`config.mk`:
```
export PLATFORM = asap7
export DESIGN_NAME = ntsc_pattern_gen
export DESIGN_NICKNAME = d
export VERILOG_FILES = /design/src/rtl/ntsc_pat_pkg.sv /design/src/rtl/ntsc_pat_chroma.sv /design/src/rtl/ntsc_pattern_gen.sv
export SDC_FILE = /design/constraint.sdc
export NUM_CORES = 1
export LEC_CHECK = 0
export BUFFER_PORTS_ARGS = -buffer_cell BUFx4_ASAP7_75t_R
export CELL_PAD_IN_SITES_DETAIL_PLACEMENT = 1
export CELL_PAD_IN_SITES_GLOBAL_PLACEMENT = 2
export CORE_AREA = 1 1 11.8 12
export CORNER = TC
export CTS_CLUSTER_DIAMETER = 25
export DETAILED_ROUTE_END_ITERATION = 10
export DIE_AREA = 0 0 12.8 13
export PLACE_DENSITY_LB_ADDON = 0.1
export SLEW_MARGIN = 20
export SYNTH_ARGS = -nofsm -noshare
export SYNTH_HDL_FRONTEND = slang
export SYNTH_SLANG_ARGS = --single-unit
```
`constraint.sdc`:
```
# times in ps, capacitances in fF
create_clock -name CK_i -period 593 [get_ports CK_i]
set_input_delay 29.65 -clock CK_i [delete_from_list [all_inputs] [get_ports CK_i]]
set_output_delay 29.65 -clock CK_i [all_outputs]
set_load 5 [all_outputs]
```
`src/rtl/ntsc_pat_pkg.sv`:
```
`default_nettype none
// ============================================================================
//  Module      : ntsc_pat_pkg
//  Description : Shared types and helpers for the NTSC composite pattern
//                generator: pattern modes, hue-sign table, width limits.
//  Revision    : 1.0  initial release
// ============================================================================
package ntsc_pat_pkg;

  // Pattern selected once per frame
  typedef enum logic [1:0] {
    MODE_BAR   = 2'd0,
    MODE_RAMP  = 2'd1,
    MODE_HATCH = 2'd2,
    MODE_FLAT  = 2'd3
  } pat_mode_e;

  // Legal composite DAC widths
  localparam int DAC_W_MIN = 8;
  localparam int DAC_W_MAX = 12;

  // Subcarrier sample and chroma widths (chroma holds the sum of two samples)
  localparam int SAMPLE_W = 4;
  localparam int CHROMA_W = 6;

  // Contribution of one subcarrier component to a hue
  typedef enum logic [1:0] {
    SGN_ZERO = 2'd0,
    SGN_POS  = 2'd1,
    SGN_NEG  = 2'd2
  } sgn_e;

  typedef struct packed {
    sgn_e k_cos;
    sgn_e k_sin;
  } hue_sign_t;

  // Eight hues spaced around the colour circle, starting at +cos
  function automatic hue_sign_t hue_sign(input logic [2:0] hue);
    hue_sign_t s;
    case (hue)
      3'd0:    s = '{k_cos: SGN_POS,  k_sin: SGN_ZERO};
      3'd1:    s = '{k_cos: SGN_POS,  k_sin: SGN_NEG};
      3'd2:    s = '{k_cos: SGN_ZERO, k_sin: SGN_NEG};
      3'd3:    s = '{k_cos: SGN_NEG,  k_sin: SGN_NEG};
      3'd4:    s = '{k_cos: SGN_NEG,  k_sin: SGN_ZERO};
      3'd5:    s = '{k_cos: SGN_NEG,  k_sin: SGN_POS};
      3'd6:    s = '{k_cos: SGN_ZERO, k_sin: SGN_POS};
      default: s = '{k_cos: SGN_POS,  k_sin: SGN_POS};
    endcase
    return s;
  endfunction

  // Sign-extend a subcarrier sample to chroma width, then apply a sign
  function automatic logic signed [CHROMA_W-1:0] signed_term(
    input sgn_e                        k,
    input logic signed [SAMPLE_W-1:0]  s
  );
    logic signed [CHROMA_W-1:0] ext;
    ext = CHROMA_W'(s);
    case (k)
      SGN_POS: return ext;
      SGN_NEG: return -ext;
      default: return '0;
    endcase
  endfunction

endpackage
`default_nettype wire

```
`src/rtl/ntsc_pat_chroma.sv`:
```
`default_nettype none
// ============================================================================
//  Module      : ntsc_pat_chroma
//  Description : Combinational hue-to-chroma mapping. Combines the sin/cos
//                subcarrier samples according to the hue index into a signed
//                chroma value.
//  Revision    : 1.0  initial release
// ============================================================================
module ntsc_pat_chroma
  import ntsc_pat_pkg::*;
(
  input  logic        [2:0]          i_hue,
  input  logic signed [SAMPLE_W-1:0] i_sin,
  input  logic signed [SAMPLE_W-1:0] i_cos,
  output logic signed [CHROMA_W-1:0] o_chroma
);

  hue_sign_t w_sgn;

  // Look up the component signs for this hue and sum the signed terms
  always_comb begin
    w_sgn    = hue_sign(i_hue);
    o_chroma = signed_term(w_sgn.k_cos, i_cos) + signed_term(w_sgn.k_sin, i_sin);
  end

endmodule
`default_nettype wire

```
`src/rtl/ntsc_pattern_gen.sv`:
```
`default_nettype none
// ============================================================================
//  Module      : ntsc_pattern_gen
//  Description : NTSC composite test-pattern generator (bars, ramp, crosshatch,
//                flat field) with pedestal, chroma scaling and output clamp.
//                Two-stage pipeline advanced by CK_EE_i.
//                Build option NTSC_PAT_CHROMA_EN: when defined, chroma and
//                colour burst are generated; otherwise output is monochrome.
//  Revision    : 1.0  initial release
// ============================================================================
module ntsc_pattern_gen
  import ntsc_pat_pkg::*;
#(
  parameter int P_DAC_W     = 10,
  parameter int P_PEDE      = 205,
  parameter int P_CHROMA_SH = 4,
  parameter int P_BAR_Y     = 100,
  parameter int P_WHITE     = 510,
  parameter int P_CLAMP_LO  = 16
) (
  input  logic                       CK_i,
  input  logic                       RST_i,
  input  logic                       CK_EE_i,
  input  logic        [9:0]          HCTRs_i,
  input  logic        [8:0]          VCTRs_i,
  input  logic                       XBLK_i,
  input  logic                       XSYNC_i,
  input  logic                       BURST_i,
  input  logic signed [SAMPLE_W-1:0] sin_s_i,
  input  logic signed [SAMPLE_W-1:0] cos_s_i,
  input  logic        [1:0]          MODE_i,
  input  logic        [7:0]          LEVEL_i,
  input  logic                       FREEZE_i,
  output logic        [P_DAC_W-1:0]  VIDEOs_o,
  output logic        [1:0]          MODE_o,
  output logic        [7:0]          FCTRs_o,
  output logic                       FRAME_o
);

  // Signed working width: at least DAC width + 3, widened so that the largest
  // pedestal + luma + shifted chroma never wraps before clamping.
  localparam int SUM_W = (P_DAC_W + 3 < 14) ? 14 : (P_DAC_W + 3);

  localparam logic signed [SUM_W-1:0] C_ZERO  = '0;
  localparam logic signed [SUM_W-1:0] C_PEDE  = SUM_W'(P_PEDE);
  localparam logic signed [SUM_W-1:0] C_BAR_Y = SUM_W'(P_BAR_Y);
  localparam logic signed [SUM_W-1:0] C_WHITE = SUM_W'(P_WHITE);
  localparam logic signed [SUM_W-1:0] C_LO    = SUM_W'(P_CLAMP_LO);
  localparam logic signed [SUM_W-1:0] C_HI    = SUM_W'((1 << P_DAC_W) - 1);

  // Saturate a signed working value into the DAC range [lo, 2^P_DAC_W-1]
  function automatic logic [P_DAC_W-1:0] sat(
    input logic signed [SUM_W-1:0] x,
    input logic signed [SUM_W-1:0] lo
  );
    if (x < lo)        return P_DAC_W'(lo);
    else if (x > C_HI) return P_DAC_W'(C_HI);
    else               return x[P_DAC_W-1:0];
  endfunction

  // --------------------------------------------------------------------------
  // Frame-level state
  // --------------------------------------------------------------------------
  logic       frame_start;
  pat_mode_e  mode_q,  mode_d;
  logic [7:0] level_q, level_d;
  logic [7:0] fctr_q,  fctr_d;

  assign frame_start = CK_EE_i && (HCTRs_i == 10'd0) && (VCTRs_i == 9'd0);

  // Capture mode/level and step the frame counter at frame start; the _d
  // values are also what the frame-start pixel itself is rendered with.
  always_comb begin
    mode_d  = mode_q;
    level_d = level_q;
    fctr_d  = fctr_q;
    if (frame_start) begin
      mode_d  = pat_mode_e'(MODE_i);
      level_d = LEVEL_i;
      if (!FREEZE_i) fctr_d = fctr_q + 8'd1;
    end
  end

  // --------------------------------------------------------------------------
  // Stage 1: luma, chroma and control capture
  // --------------------------------------------------------------------------
  logic [7:0]              ramp_byte;
  logic                    hatch_line;
  logic signed [SUM_W-1:0] y_d, y_q;
  logic                    xsync_q, xblk_q, burst_q;

  // Luma for the pattern in effect
  always_comb begin
    ramp_byte  = 8'(HCTRs_i[9:1] + VCTRs_i + {1'b0, fctr_d});
    hatch_line = (HCTRs_i[4:0] == 5'd0) || (VCTRs_i[3:0] == 4'd0);
    y_d        = C_ZERO;
    case (mode_d)
      MODE_BAR:   y_d = C_BAR_Y;
      MODE_RAMP:  y_d = {{(SUM_W-9){1'b0}}, ramp_byte, 1'b0};
      MODE_HATCH: y_d = hatch_line ? C_WHITE : C_ZERO;
      MODE_FLAT:  y_d = {{(SUM_W-9){1'b0}}, level_d, 1'b0};
      default:    y_d = C_ZERO;
    endcase
  end

  logic signed [SUM_W-1:0] active_sum;
  logic signed [SUM_W-1:0] burst_sum;

`ifdef NTSC_PAT_CHROMA_EN
  logic signed [CHROMA_W-1:0] hue_c;
  logic signed [CHROMA_W-1:0] c_d, c_q;
  logic signed [CHROMA_W-1:0] bval_d, bval_q;
  logic signed [SUM_W-1:0]    c_ext, b_ext;

  ntsc_pat_chroma u_chroma (
    .i_hue    (HCTRs_i[8:6]),
    .i_sin    (sin_s_i),
    .i_cos    (cos_s_i),
    .o_chroma (hue_c)
  );

  // Only bars and ramp carry colour; burst is always the -cos phase
  always_comb begin
    c_d    = ((mode_d == MODE_BAR) || (mode_d == MODE_RAMP)) ? hue_c : '0;
    bval_d = signed_term(SGN_NEG, cos_s_i);
  end

  // Stage-1 chroma and burst registers
  always_ff @(posedge CK_i) begin
    if (RST_i) begin
      c_q    <= '0;
      bval_q <= '0;
    end else if (CK_EE_i) begin
      c_q    <= c_d;
      bval_q <= bval_d;
    end
  end

  // Pedestal + luma + scaled chroma, and pedestal + scaled burst
  always_comb begin
    c_ext      = SUM_W'(c_q);
    b_ext      = SUM_W'(bval_q);
    active_sum = C_PEDE + y_q + (c_ext <<< P_CHROMA_SH);
    burst_sum  = C_PEDE + (b_ext <<< P_CHROMA_SH);
  end
`else
  // Monochrome build: subcarrier inputs are ignored, burst sits at pedestal
  logic unused_subcarrier;
  assign unused_subcarrier = ^{sin_s_i, cos_s_i};

  // Pedestal + luma only
  always_comb begin
    active_sum = C_PEDE + y_q;
    burst_sum  = C_PEDE;
  end
`endif

  // --------------------------------------------------------------------------
  // Stage 2: output select and clamp
  // --------------------------------------------------------------------------
  logic [P_DAC_W-1:0] video_d, video_q;

  // Sync beats burst beats blanking beats active video
  always_comb begin
    video_d = video_q;
    if (!xsync_q)      video_d = '0;
    else if (burst_q)  video_d = sat(burst_sum, C_ZERO);
    else if (!xblk_q)  video_d = P_DAC_W'(P_PEDE);
    else               video_d = sat(active_sum, C_LO);
  end

  // Frame state, stage-1 and stage-2 registers; reset wins over the enable
  always_ff @(posedge CK_i) begin
    if (RST_i) begin
      mode_q  <= MODE_BAR;
      level_q <= '0;
      fctr_q  <= '0;
      y_q     <= C_ZERO;
      xsync_q <= 1'b1;
      xblk_q  <= 1'b0;
      burst_q <= 1'b0;
      video_q <= P_DAC_W'(P_PEDE);
    end else if (CK_EE_i) begin
      mode_q  <= mode_d;
      level_q <= level_d;
      fctr_q  <= fctr_d;
      y_q     <= y_d;
      xsync_q <= XSYNC_i;
      xblk_q  <= XBLK_i;
      burst_q <= BURST_i;
      video_q <= video_d;
    end
  end

  assign VIDEOs_o = video_q;
  assign MODE_o   = mode_q;
  assign FCTRs_o  = fctr_q;
  assign FRAME_o  = frame_start && !RST_i;

endmodule
`default_nettype wire

```
---- After elaboration in Yosys (flattened, before gate mapping) ----
Index checks and enable logic that the tools add are counted.
word-level totals
  register bits ........................... 45
  output and inout port bits .............. 21
  logic and storage cells ................. 38
cells by class
  add/subtract/negate cells ............... 4
  $lt $le $gt $ge ......................... 2
  equality and inequality tests ........... 3
  multiplexer cells ....................... 11
  reductions and logical operators ........ 10
operators by type and width
  kind                                                                                count
  14-bit case mux with 4 select lines                                                 1
  10-bit 2-to-1 mux                                                                   5
  8-bit 2-to-1 mux                                                                    3
  8-bit adder                                                                         2
  9-bit by 14-bit adder with 14-bit output (first input constant)                     1
  14-bit by 11-bit greater-than comparator with 1-bit output (second input constant)  1
  14-bit by 6-bit less-than comparator with 1-bit output (second input constant)      1
  10-bit zero test                                                                    1
  9-bit zero test                                                                     1
  9-bit 2-to-1 mux                                                                    1
  8-bit by 1-bit adder with 8-bit output (second input constant)                      1
  5-bit zero test                                                                     1
  2-bit equality test (second input constant)                                         2
  4-bit zero test                                                                     1
  1-bit logical AND                                                                   3
  2-bit by 1-bit equality test with 1-bit output (second input constant)              1
  2-bit zero test                                                                     1
  2-bit 2-to-1 mux                                                                    1
  1-bit zero test                                                                     1
  1-bit logical OR                                                                    1

---- Longest topological paths before layout ----
Gate-level depths: netlist of run 1.
  word-level depth ........................ 7
  gate-level depth with buffers ........... 19
  depth with buffers taken out ............ 16

---- Worst setup path after synthesis of run 1 ----
OpenSTA, ideal clock, no wires.
  path type ............................... input to register
  start ................................... input HCTRs_i[9]
  end ..................................... register y_q[8]
  library setup time ...................... 17.4 ps
  arrival ................................. 641.1 ps
  slack ................................... -65.5 ps
  cell stages on the path ................. 18
  cell sequence ........................... OR4x1 -> OR5x1 -> NOR3x2 -> BUFx2 -> BUFx2 -> AND3x1 -> XNOR2x2 -> FAx1 -> AND2x2 -> FAx1 -> INVx1 -> MAJx2 -> MAJx2 -> MAJx2 -> MAJx2 -> XNOR2x2 -> XNOR2x1 -> OA21x2
on the way
  cells in the longest elaborated chain, start to end .. 6
ends and longest elaborated chain
  item                                                         line                     source
  start, declared                                              ntsc_pattern_gen.sv:24   input logic [9:0] HCTRs_i,
  10-bit zero test *                                           ntsc_pattern_gen.sv:69   assign frame_start = CK_EE_i && (HCTRs_i == 10'd0) && (VCTRs_i == 9'd0);
  1-bit logical AND * (2 in a row)                             ntsc_pattern_gen.sv:69
  8-bit 2-to-1 mux / 2-bit 2-to-1 mux (equally long branches)  ntsc_pattern_gen.sv:77   if (frame_start) begin
  8-bit adder (tied with other cells)                          ntsc_pattern_gen.sv:94   ramp_byte = 8'(HCTRs_i[9:1] + VCTRs_i + {1'b0, fctr_d});
  14-bit case mux with 4 select lines *                        ntsc_pattern_gen.sv:97   case (mode_d)
  end signal, assigned                                         ntsc_pattern_gen.sv:187  y_q <= y_d;
  end, declared                                                ntsc_pattern_gen.sv:89   logic signed [SUM_W-1:0] y_d, y_q;
Mark *: on every way between the ends. The rest lies on a longest branch, timed or not. The select of a mux whose other input is x is not followed.
A chain may end at the register's enable or synchronous reset.

---- Final worst setup path of run 1 ----
  start ................................... input VCTRs_i[0]
  end ..................................... register y_q[8]
on the way
  cells in the longest elaborated chain, start to end .. 5
ends and longest elaborated chain
  item                                                                 line                    source
  start, declared                                                      ntsc_pattern_gen.sv:25  input logic [8:0] VCTRs_i,
  parallel branches: the longest is 4 deep, another holds 8-bit adder  n/a
  14-bit case mux with 4 select lines *                                ntsc_pattern_gen.sv:97
Mark *: on every way between the ends. The select of a mux whose other input is x is not followed.

==> results of run 1 <==
==> power breakdown <==
group	switching (mW)	total [mW]	internal, mW
sequential	0.00162	0.0811	0.0795
clock	0.0260	0.0516	0.0256
combinational	0.0184	0.0443	0.0258
==> routing by layer <==
| metal | share of wire [%] | wire (um) | track usage, % | vias to the layer above |
|---|---|---|---|---|
| M2 | 40 | 301 | 11.66 | 1323 |
| M7 | 0 | 0 | 0 | - |
| M6 | 0 | 0 | 0 | 0 |
| M1 | - | - | - | 1030 |
| M5 | 4.7 | 35 | 2.209 | 0 |
| M3 | 49 | 369 | 12.32 | 80 |
| M4 | 5.9 | 44 | 1.962 | 35 |
==> cells in the mapped netlist <==
master / count
AND3x1: 4
DFFHQNx1: 39
INVx1: 45
NOR2x1: 16
NOR3x2: 1
NOR2x2: 1
AO21x1: 10
AOI211x1: 3
AND4x1: 2
OR2x2: 3
XOR2x2: 4
AOI21x1: 2
OR5x1: 3
OR4x1: 7
XNOR2x2: 21
OA21x2: 8
OA211x2: 13
AO32x1: 4
OA31x2: 1
NAND2x1: 17
XNOR2x1: 2
AND2x2: 22
AO221x1: 8
AO31x2: 1
MAJx2: 5
FAx1: 7
OAI21x1: 4
BUFx2: 9
NAND2x2: 1
OR3x1: 7
==> metrics by stage <==
step / setup TNS [ps] / total power [mW] / hold slack [ps]
after global routing: 0 / 0.1831 / 7.427
final: 0 / 0.1771 / 10.00
after global placement: -43.96 / 0.1290 / 65.15
after CTS: 0 / 0.1792 / 8.690
after floorplan: -27.92 / 0.1150 / 35.38
after detailed placement: -60.38 / 0.1292 / 64.93
==> sequential cells by signal, indices dropped and copies added, names as in the netlist <==
name / cells
FCTRs_o: 8
MODE_o: 2
VIDEOs_o: 10
burst_q: 1
level_q: 8
xblk_q: 1
xsync_q: 1
y_q: 8
==> path summary, 6_finish.rpt <==
| kind | from | slack, ps | to |
|---|---|---|---|
| max | VCTRs_i[0] | 35 | y_q[8] |
| min | XBLK_i | 10 | xblk_q |
| max reg2reg | FCTRs_o[0] | 78 | y_q[8] |
| min reg2reg | VIDEOs_o[0] | 65 | VIDEOs_o[0] |
==> final cells by class <==
cell class	count	share of cell area (%)
multi-input combinational	177	46.31
sequential	39	25.26
timing repair buffer	78	16.97
tap	80	5.181
inverter	45	4.372
clock buffer	8	1.911
==> cell families after synthesis <==
group	Yosys count	synth area share, %
flip-flops	39	32.64
AND/OR/NAND/NOR	84	22.64
AO/OA/AOI/OAI	54	18.70
buffers and inverters	54	7.531
XOR/XNOR	27	12.51
adder cells (fa/ha/maj)	12	5.983
==> summary.txt, run 1 <==
Route
  • DRT Pass-1 Iters: 3
  • Final WL: 750 um
  • Vias post-DR: 2468
  • Initial DRC Count: 61
  • Via-to-Cell Ratio: 5.780
  • Antenna-violating nets left: 0
  • WL/cell: 1.756 um
  • DRC Markers: 0

Yosys
  • Syn Nets: 321
  • Synth cell types: 30
  • Area contributors post-synth: DFFHQNx1 33%, XNOR2x2 9.7%, INVx1 5.6%, AND2x2 5.5%, OA211x2 4.4%
  • Syn Inst Count: 270
  • Mapped Area: 34.85 sq um
  • Yosys Warn Count: 1
  • Yosys top cell by area: DFFHQNx1
  • #FFs+latches synth: 39
  • Sequential area share after synthesis: 32.64%
  • Post-synth top area share: 32.64%
  • Syn Area/Cell: 0.1291 sq um

Status
  • Outcome: completed

Clock network
  • Post-CTS Setup Bufs: 0
  • Worst skew pair latency: 57 ps
  • Clock sinks: 39
  • CTS resizes: 0
  • H-tree depth: 2
  • Clock Root Buffer: BUFx4
  • CTS tree: built
  • Total CTS buffers: 5
  • Clock Path Buffers: 2
  • Reg clk slew, reported paths: 23 ps
  • Hold_buf cts: 0

Setup path
  • Setup Crit Path Kind: input pin to flop
  • CP top delay family: adder cells
  • Critical Path Fanout Max: 3
  • Register-to-Register Path Depth: 14
  • Crit path DAT: 603 ps
  • Crit. path cell count: 18
  • Max stage delay on crit path: 68 ps
  • Crit end category: flop
  • Worst path slowest cell: FAx1
  • CP Cell Sequence: BUFx4, OR4x1, OR4x1, NOR3x2, BUFx3, AND3x1, XNOR2x2, FAx1, AND2x2, FAx1, INVx1, MAJx2, MAJx2, MAJx2, MAJx2, XNOR2x2, XNOR2x1, OA21x2
  • CP required: 638 ps
  • Most used cell, CP: MAJx2
  • Worst Path Buf+Inv: 3
  • Crit start category: input pin

Timing
  • Unrepaired setup endpoints after global routing: false
  • Final clock period utilization by the worst path: 94.08%
  • Setup-failing EPs final: 0
  • Rel. slew slack: 48.37%
  • Setup ws final: 35.10 ps
  • Period minus WS final: 557.9 ps
  • Clk_skew: 3.211 ps
  • Max Slew Vio Count: 0
  • Tightest Pin Transition: 165.2 ps
  • F_max: 1792 MHz
  • Final hold violation count: 0

Power and ir drop
  • Maximum VDD drop: 1.674 mV
  • Leak: 42.08 nW
  • Pwr dens: 3933 mW/mm^2

Die
  • Chip width: 12.80 um
  • IO Count: 65
  • Core Box Area: 116.1 sq um
  • Die Span Y: 13 um
  • Initial Utilization: 30.02%
  • Die area: 166.4 sq um
  • Rows: 40

Place
  • Cell area after placement: 44.16 sq um
  • DP Worst Slack: -30.13 ps
  • HPWL Detailed: 619 um
  • Placer congestion estimate: 0.5241
  • Port Buffers: 56
  • Placed cells: 419

Finish
  • # diodes: 0
  • Fin nets: 397
  • Utilization after layout: 38.79%
  • Fraction of layout cells with a size suffix above 1: 48.13%
  • Register area: 11.37 sq um
  • Most common cell after layout, fill and taps aside: BUFx4
  • Post-route cell area: 45.02 sq um
  • Final Non-Filler Cells: 427
  • Fill count: 738
  • Commonest cells after routing, fill and taps aside: 61 x BUFx4, 45 x INVx1, 39 x DFFHQNx1
  • Synth-to-Final Area Change: 29.21%
  • Multi-input logic area: 20.85 sq um

Global route
  • Gr ovfl total: 0
  • Largest net degree at the start of global routing: 26
  • First-pass GRT wire length: 1214 um
  • Gr usage total: 5.792%
  • Vias in the first global route: 2610

Hold path
  • Hold Path Depth: 2
  • Hold Crit Class: input pin to flop

Run
  • Maxcap violations: 0
Note: power is estimated with default switching activity, not from simulation.
==> run 2, diff against run 1 <==
- CELL_PAD_IN_SITES_GLOBAL_PLACEMENT: 2 -> 1
- CORE_AREA: 1 1 11.8 12 -> 1 1 11.1 11.3
- DIE_AREA: 0 0 12.8 13 -> 0 0 12.1 12.3
==> summary.txt, run 2 (synthesis gave the netlist of run 1 again) <==
Finish
  • Synth-to-Final Area Change: 28.41% (was 29.21%)
  • Fill count: 662 (was 738)
  • # diodes: 0 (unchanged)
  • Fraction of layout cells with a size suffix above 1: 48.13% (unchanged)
  • Commonest cells after routing, fill and taps aside: 56 x BUFx4, 45 x INVx1, 39 x DFFHQNx1 (was 61 x BUFx4, 45 x INVx1, 39 x DFFHQNx1)
  • Fin nets: 397 (unchanged)
  • Most common cell after layout, fill and taps aside: BUFx4 (unchanged)
  • Max reg flops: 10 (unchanged)
  • Utilization after layout: 44.59% (was 38.79%)

Global route
  • Vias in the first global route: 2610 (unchanged)
  • Gr usage total: 6.207% (was 5.792%)
  • Largest net degree at the start of global routing: 26 (unchanged)
  • First-pass GRT wire length: 1189 um (was 1214 um)
  • Gr ovfl total: 0 (unchanged)

Timing
  • F_max: 1797 MHz (was 1792 MHz)
  • Setup ws final: 36.65 ps (was 35.10 ps)
  • Hold_ws: 6.200 ps (was 10.00 ps)
  • Setup-failing EPs final: 0 (unchanged)
  • Final clock period utilization by the worst path: 93.82% (was 94.08%)
  • Tightest Pin Transition: 157.5 ps (was 165.2 ps)
  • Max Slew Vio Count: 0 (unchanged)
  • Final hold violation count: 0 (unchanged)
  • Period minus WS final: 556.4 ps (was 557.9 ps)
  • Unrepaired setup endpoints after global routing: false (unchanged)
  • Clk_skew: 6.488 ps (was 3.211 ps)
  • Rel. slew slack: 50.79% (was 48.37%)

Clock network
  • Worst skew pair latency: 56 ps (was 57 ps)
  • Reg clk slew, reported paths: 40 ps (was 23 ps)
  • H-tree depth: 2 (unchanged)
  • Total CTS buffers: 5 (unchanged)
  • CTS tree: built (unchanged)
  • Clock Root Buffer: BUFx2 (was BUFx4)
  • Clock Path Buffers: 2 (unchanged)
  • CTS resizes: 0 (unchanged)
  • Hold_buf cts: 0 (unchanged)
  • Clock sinks: 39 (unchanged)

Route
  • DRT Pass-1 Iters: 2 (was 3)
  • Routed wl M3: 356 um (was 369 um)
  • Initial DRC Count: 69 (was 61)
  • M2 Wirelength: 297 um (was 301 um)
  • DRC Markers: 0 (unchanged)
  • WL/cell: 1.713 um (was 1.756 um)
  • Routed wl M4: 36 um (was 44 um)
  • Final WL: 721 um (was 750 um)
  • Via-to-Cell Ratio: 5.938 (was 5.780)
  • Antenna-violating nets left: 0 (unchanged)
  • Vias post-DR: 2500 (was 2468)

Die
  • Initial Utilization: 34.73% (was 30.02%)
  • Core Box Area: 100.3 sq um (was 116.1 sq um)
  • Chip width: 12.10 um (was 12.80 um)
  • IO Count: 65 (unchanged)
  • Rows: 37 (was 40)
  • Die area: 148.8 sq um (was 166.4 sq um)
  • Die Span Y: 12.30 um (was 13 um)

Run
  • Maxcap violations: 0 (unchanged)

Power and ir drop
  • Maximum VDD drop: 1.231 mV (was 1.674 mV)
  • Leak: 42.06 nW (was 42.08 nW)
  • Tot Pwr: 0.1707 mW (was 0.1771 mW)
  • Pwr dens: 3816 mW/mm^2 (was 3933 mW/mm^2)

Place
  • DP Worst Slack: -53.30 ps (was -30.13 ps)
  • HPWL Detailed: 598 um (was 619 um)
  • Port Buffers: 56 (unchanged)
  • Placer congestion estimate: 0.5044 (was 0.5241)

Setup path
  • Worst Path Buf+Inv: 3 (unchanged)
  • CP required: 636 ps (was 638 ps)
  • Max stage delay on crit path: 73 ps (was 68 ps)
  • Crit path DAT: 599 ps (was 603 ps)
  • Critical Path Fanout Max: 3 (unchanged)
  • CP Cell Sequence: BUFx4, OR4x1, OR4x1, NOR3x2, BUFx3, AND3x1, XNOR2x2, FAx1, AND2x2, FAx1, INVx1, MAJx2, MAJx2, MAJx2, MAJx2, XNOR2x2, XNOR2x1, OA21x2 (unchanged)
  • Most used cell, CP: MAJx2 (unchanged)
  • Worst path slowest cell: FAx1 (unchanged)
  • CP top delay family: adder cells (unchanged)
  • Setup Crit Path Kind: input pin to flop (unchanged)
  • Crit start category: input pin (unchanged)
  • Crit end category: flop (unchanged)

Hold path
  • Hold Crit Class: input pin to flop (unchanged)

Status
  • Outcome: completed (unchanged)
-- run 2: timing repair --
item / 4_1_cts / 5_1_grt
endpoints found under the hold margin: 0 / 0
endpoints found under the setup margin: 0 / 1
setup buffers: 0 / 1
-- run 2: area by class of cell --
class	count	area, sq um	area share, %
multi-input cells	177	20.85	46.60
flip-flops and latches	39	11.37	25.42
repair buffers	78	7.640	17.07
well taps	74	2.158	4.822
inverters	45	1.968	4.399
clock buffers	7	0.6853	1.531
clock inverters	1	0.07290	0.1629
-- run 2: worst register-to-register path, delay by kind of cell, from the launching register on --
family,cells,stage delay [ps]
compound gates,1,24
xor+xnor,3,93
fa+ha+maj,6,213
buf+inv,2,43
flops,1,72
simple gates,2,66
-- run 2: path summary, 6_finish.rpt --
kind,start,end,slack (ps),depth (start not counted)
worst max register to register,FCTRs_o[0],y_q[8],72,14
worst min-delay path,XBLK_i,xblk_q,6,2
worst min register to register,VIDEOs_o[0],VIDEOs_o[0],64,2
worst max-delay path,VCTRs_i[0],y_q[8],37,18
-- run 2: per-stage QoR --
| stage | cell area, sq um | cells | setup TNS [ps] |
|---|---|---|---|
| after global placement | 43.90 | 412 | -96.01 |
| after global routing | 44.75 | 421 | 0 |
| after detailed placement | 43.90 | 412 | -125.7 |
| after CTS | 44.66 | 420 | 0 |
| after floorplan | 35.11 | 270 | -27.92 |
| final | 44.75 | 421 | 0 |
-- run 2: power by group --
part	internal (mW)	switching, mW
Sequential	0.0793	0.00160
Clock	0.0194	0.0266
Combinational	0.0256	0.0182
Total	0.124	0.0464
-- run 2: routing by layer --
metal | up-vias | track usage, % | part of all wire, %
M1 | 1028 | - | -
M2 | 1362 | 13.01 | 41
M3 | 76 | 12.84 | 49
M4 | 34 | 1.941 | 5.0
M5 | 0 | 2.432 | 4.2
M6 | 0 | 0 | 0
M7 | - | 0 | 0
==> run 3, diff against run 2 <==
--- a/config.mk
+++ b/config.mk
@@ -7,11 +7,11 @@
 export LEC_CHECK = 0
 export BUFFER_PORTS_ARGS = -buffer_cell BUFx4_ASAP7_75t_R
-export CELL_PAD_IN_SITES_DETAIL_PLACEMENT = 1
-export CELL_PAD_IN_SITES_GLOBAL_PLACEMENT = 1
-export CORE_AREA = 1 1 11.1 11.3
+export CELL_PAD_IN_SITES_DETAIL_PLACEMENT = 2
+export CELL_PAD_IN_SITES_GLOBAL_PLACEMENT = 2
+export CORE_AREA = 1 1 11.8 12
 export CORNER = TC
 export CTS_CLUSTER_DIAMETER = 25
 export DETAILED_ROUTE_END_ITERATION = 10
-export DIE_AREA = 0 0 12.1 12.3
+export DIE_AREA = 0 0 12.8 13
 export PLACE_DENSITY_LB_ADDON = 0.1
 export SLEW_MARGIN = 20
==> constraint.sdc (replaced) <==
# times in ps, capacitances in fF
create_clock -name CK_i -period 593 [get_ports CK_i]
set_input_delay 118.6 -clock CK_i [delete_from_list [all_inputs] [get_ports CK_i]]
set_output_delay 118.6 -clock CK_i [all_outputs]
set_load 5 [all_outputs]
==> summary.txt, run 3 (synthesis gave the netlist of run 1 again) <==
Timing
  • Setup ws final: -14.35 ps (was 36.65 ps)
  • Period minus WS final: 607.3 ps (was 556.4 ps)
  • Max Slew Vio Count: 0 (unchanged)
  • Hold_ws: 64.89 ps (was 6.200 ps)
  • Rel. slew slack: 76.66% (was 50.79%)
  • Setup-failing EPs final: 2 (was 0)
  • Unrepaired setup endpoints after global routing: true (was false)
  • Final hold violation count: 0 (unchanged)
  • F_max: 1647 MHz (was 1797 MHz)
  • Clk_skew: 3.276 ps (was 6.488 ps)
  • Final clock period utilization by the worst path: 102.4% (was 93.82%)
  • Tightest Pin Transition: 74.70 ps (was 157.5 ps)

Power and ir drop
  • Seq pwr share: 44.3% (was 47.4%)
  • Leak: 46.71 nW (was 42.06 nW)
  • Pwr dens: 3834 mW/mm^2 (was 3816 mW/mm^2)
  • Maximum VDD drop: 1.607 mV (was 1.231 mV)
  • Tot Pwr: 0.1832 mW (was 0.1707 mW)
  • Switching share of power: 26.21% (was 27.18%)
  • Reported net switching power: 0.04801 mW (was 0.04641 mW)
  • Gate power share: 26.8% (was 25.7%)
  • Clock group share of total power: 28.9% (was 26.9%)
  • Cell internal pwr: 0.1351 mW (was 0.1243 mW)

Run
  • Maxcap violations: 0 (unchanged)

Clock network
  • Clock sinks: 39 (unchanged)
  • Clock Path Buffers: 2 (unchanged)
  • H-tree depth: 2 (unchanged)
  • CTS tree: built (unchanged)
  • Worst skew pair latency: 57 ps (was 56 ps)
  • Clock Root Buffer: BUFx4 (was BUFx2)
  • Hold_buf cts: 0 (unchanged)
  • Total CTS buffers: 5 (unchanged)
  • Reg clk slew, reported paths: 24 ps (was 40 ps)

Place
  • Placer congestion estimate: 0.5186 (was 0.5044)
  • DP Worst Slack: -90.27 ps (was -53.30 ps)
  • Port Buffers: 56 (unchanged)
  • HPWL Detailed: 655.4 um (was 598 um)

Finish
  • # diodes: 0 (unchanged)
  • Fin nets: 421 (was 397)
  • Synth-to-Final Area Change: 37.11% (was 28.41%)
  • Multi-input logic area: 20.97 sq um (was 20.85 sq um)
  • Commonest cells after routing, fill and taps aside: 53 x BUFx4, 45 x INVx1, 45 x BUFx3 (was 56 x BUFx4, 45 x INVx1, 39 x DFFHQNx1)
  • Utilization after layout: 41.17% (was 44.59%)
  • Most common cell after layout, fill and taps aside: BUFx4 (unchanged)
  • Max reg flops: 10 (unchanged)
  • Fraction of layout cells with a size suffix above 1: 51.75% (was 48.13%)
  • Fill count: 735 (was 662)
  • Register area: 11.37 sq um (unchanged)

Global route
  • First-pass GRT wire length: 1304 um (was 1189 um)
  • Gr usage total: 6.216% (was 6.207%)
  • Gr ovfl total: 0 (unchanged)
  • Largest net degree at the start of global routing: 26 (unchanged)
  • Vias in the first global route: 2794 (was 2610)

Route
  • Routed wl M4: 39 um (was 36 um)
  • Routed wl M3: 411 um (was 356 um)
  • Antenna-violating nets left: 0 (unchanged)
  • Initial DRC Count: 41 (was 69)
  • WL/cell: 1.732 um (was 1.713 um)
  • Via-to-Cell Ratio: 5.727 (was 5.938)
  • Final WL: 781 um (was 721 um)
  • DRT Pass-1 Iters: 2 (unchanged)
  • M2 Wirelength: 296 um (was 297 um)
  • Vias post-DR: 2583 (was 2500)
  • DRC Markers: 0 (unchanged)

Status
  • Violated checks: setup timing
  • Outcome: complete, but fails checks (was completed)

Die
  • Chip width: 12.80 um (was 12.10 um)
  • Die area: 166.4 sq um (was 148.8 sq um)
  • Rows: 40 (was 37)
  • IO Count: 65 (unchanged)
  • Die Span Y: 13 um (was 12.30 um)
  • Initial Utilization: 30.02% (was 34.73%)
  • Core Box Area: 116.1 sq um (was 100.3 sq um)

Hold path
  • Hold Crit Class: flop to flop (was input pin to flop)

Setup path
  • CP required: 644 ps (was 636 ps)
  • R2R setup slack: 89 ps (was 72 ps)
  • Critical Path Fanout Max: 5 (was 3)
  • Crit end category: flop (unchanged)
  • Crit start category: input pin (unchanged)
  • Crit path DAT: 659 ps (was 599 ps)
  • Setup Crit Path Kind: input pin to flop (unchanged)
run 3: power groups by stage:
stage               sequential (mW)  clock, mW  combinational [mW]
floorplan                    0.0842          0              0.0308
global placement             0.0844          0              0.0472
detailed placement           0.0844          0              0.0476
CTS                          0.0812     0.0544              0.0488
global route                 0.0813     0.0572              0.0517
finish                       0.0811     0.0530              0.0491
run 3: cell type report:
class	count	area share, %
clock buffer	7	1.739
sequential	39	23.80
timing repair buffer	102	21.42
clock inverter	1	0.1526
tap	80	4.883
inverter	45	4.120
multi-input combinational	177	43.88
run 3: worst max-delay path: stages:
cell     delay (ps)
BUFx12f          13
OR4x1            43
OR4x1            51
NOR3x2           23
NAND2x2          12
BUFx3            19
BUFx6f           16
OR4x1            35
XNOR2x2          34
FAx1             59
BUFx3            28
OA211x2          33
OAI21x1          20
AND4x1           34
OR3x1            19
XNOR2x2          36
AO221x1          27
OA211x2          35
run 3: metrics by stage:
| stage | cell area (sq um) | std cells | TNS [ps] |
|---|---|---|---|
| 3_5_place_dp | 45.65 | 436 | -342.3 |
| 3_3_place_gp | 45.65 | 436 | -326.3 |
| 6_report | 47.78 | 451 | -25.86 |
| 2_1_floorplan | 35.11 | 270 | -337.4 |
| 4_1_cts | 47.20 | 448 | -25.92 |
| 5_1_grt | 47.78 | 451 | -64.00 |
run 3: final timing paths:
path,startpoint,to,cells past startpoint
worst max-delay path,VCTRs_i[3],y_q[7],18
worst min-delay path,VIDEOs_o[0],VIDEOs_o[0],2
worst max register to register,FCTRs_o[0],y_q[8],14
worst min register to register,VIDEOs_o[0],VIDEOs_o[0],2
run 3: timing repair:
item / 4_1_cts / 5_1_grt
resized for setup: 11 / 5
pin swaps: 14 / 17
setup endpoints to repair: 4 / 4
setup buffers: 4 / 4
run 3: metal layers:
layer	global-route usage, %	vias to the layer above	share of wire (%)
M7	0	-	0
M6	0	0	0
M5	2.260	0	4.4
M4	1.914	34	5.0
M3	13.82	76	53
M2	12.07	1396	38
M1	-	1077	-
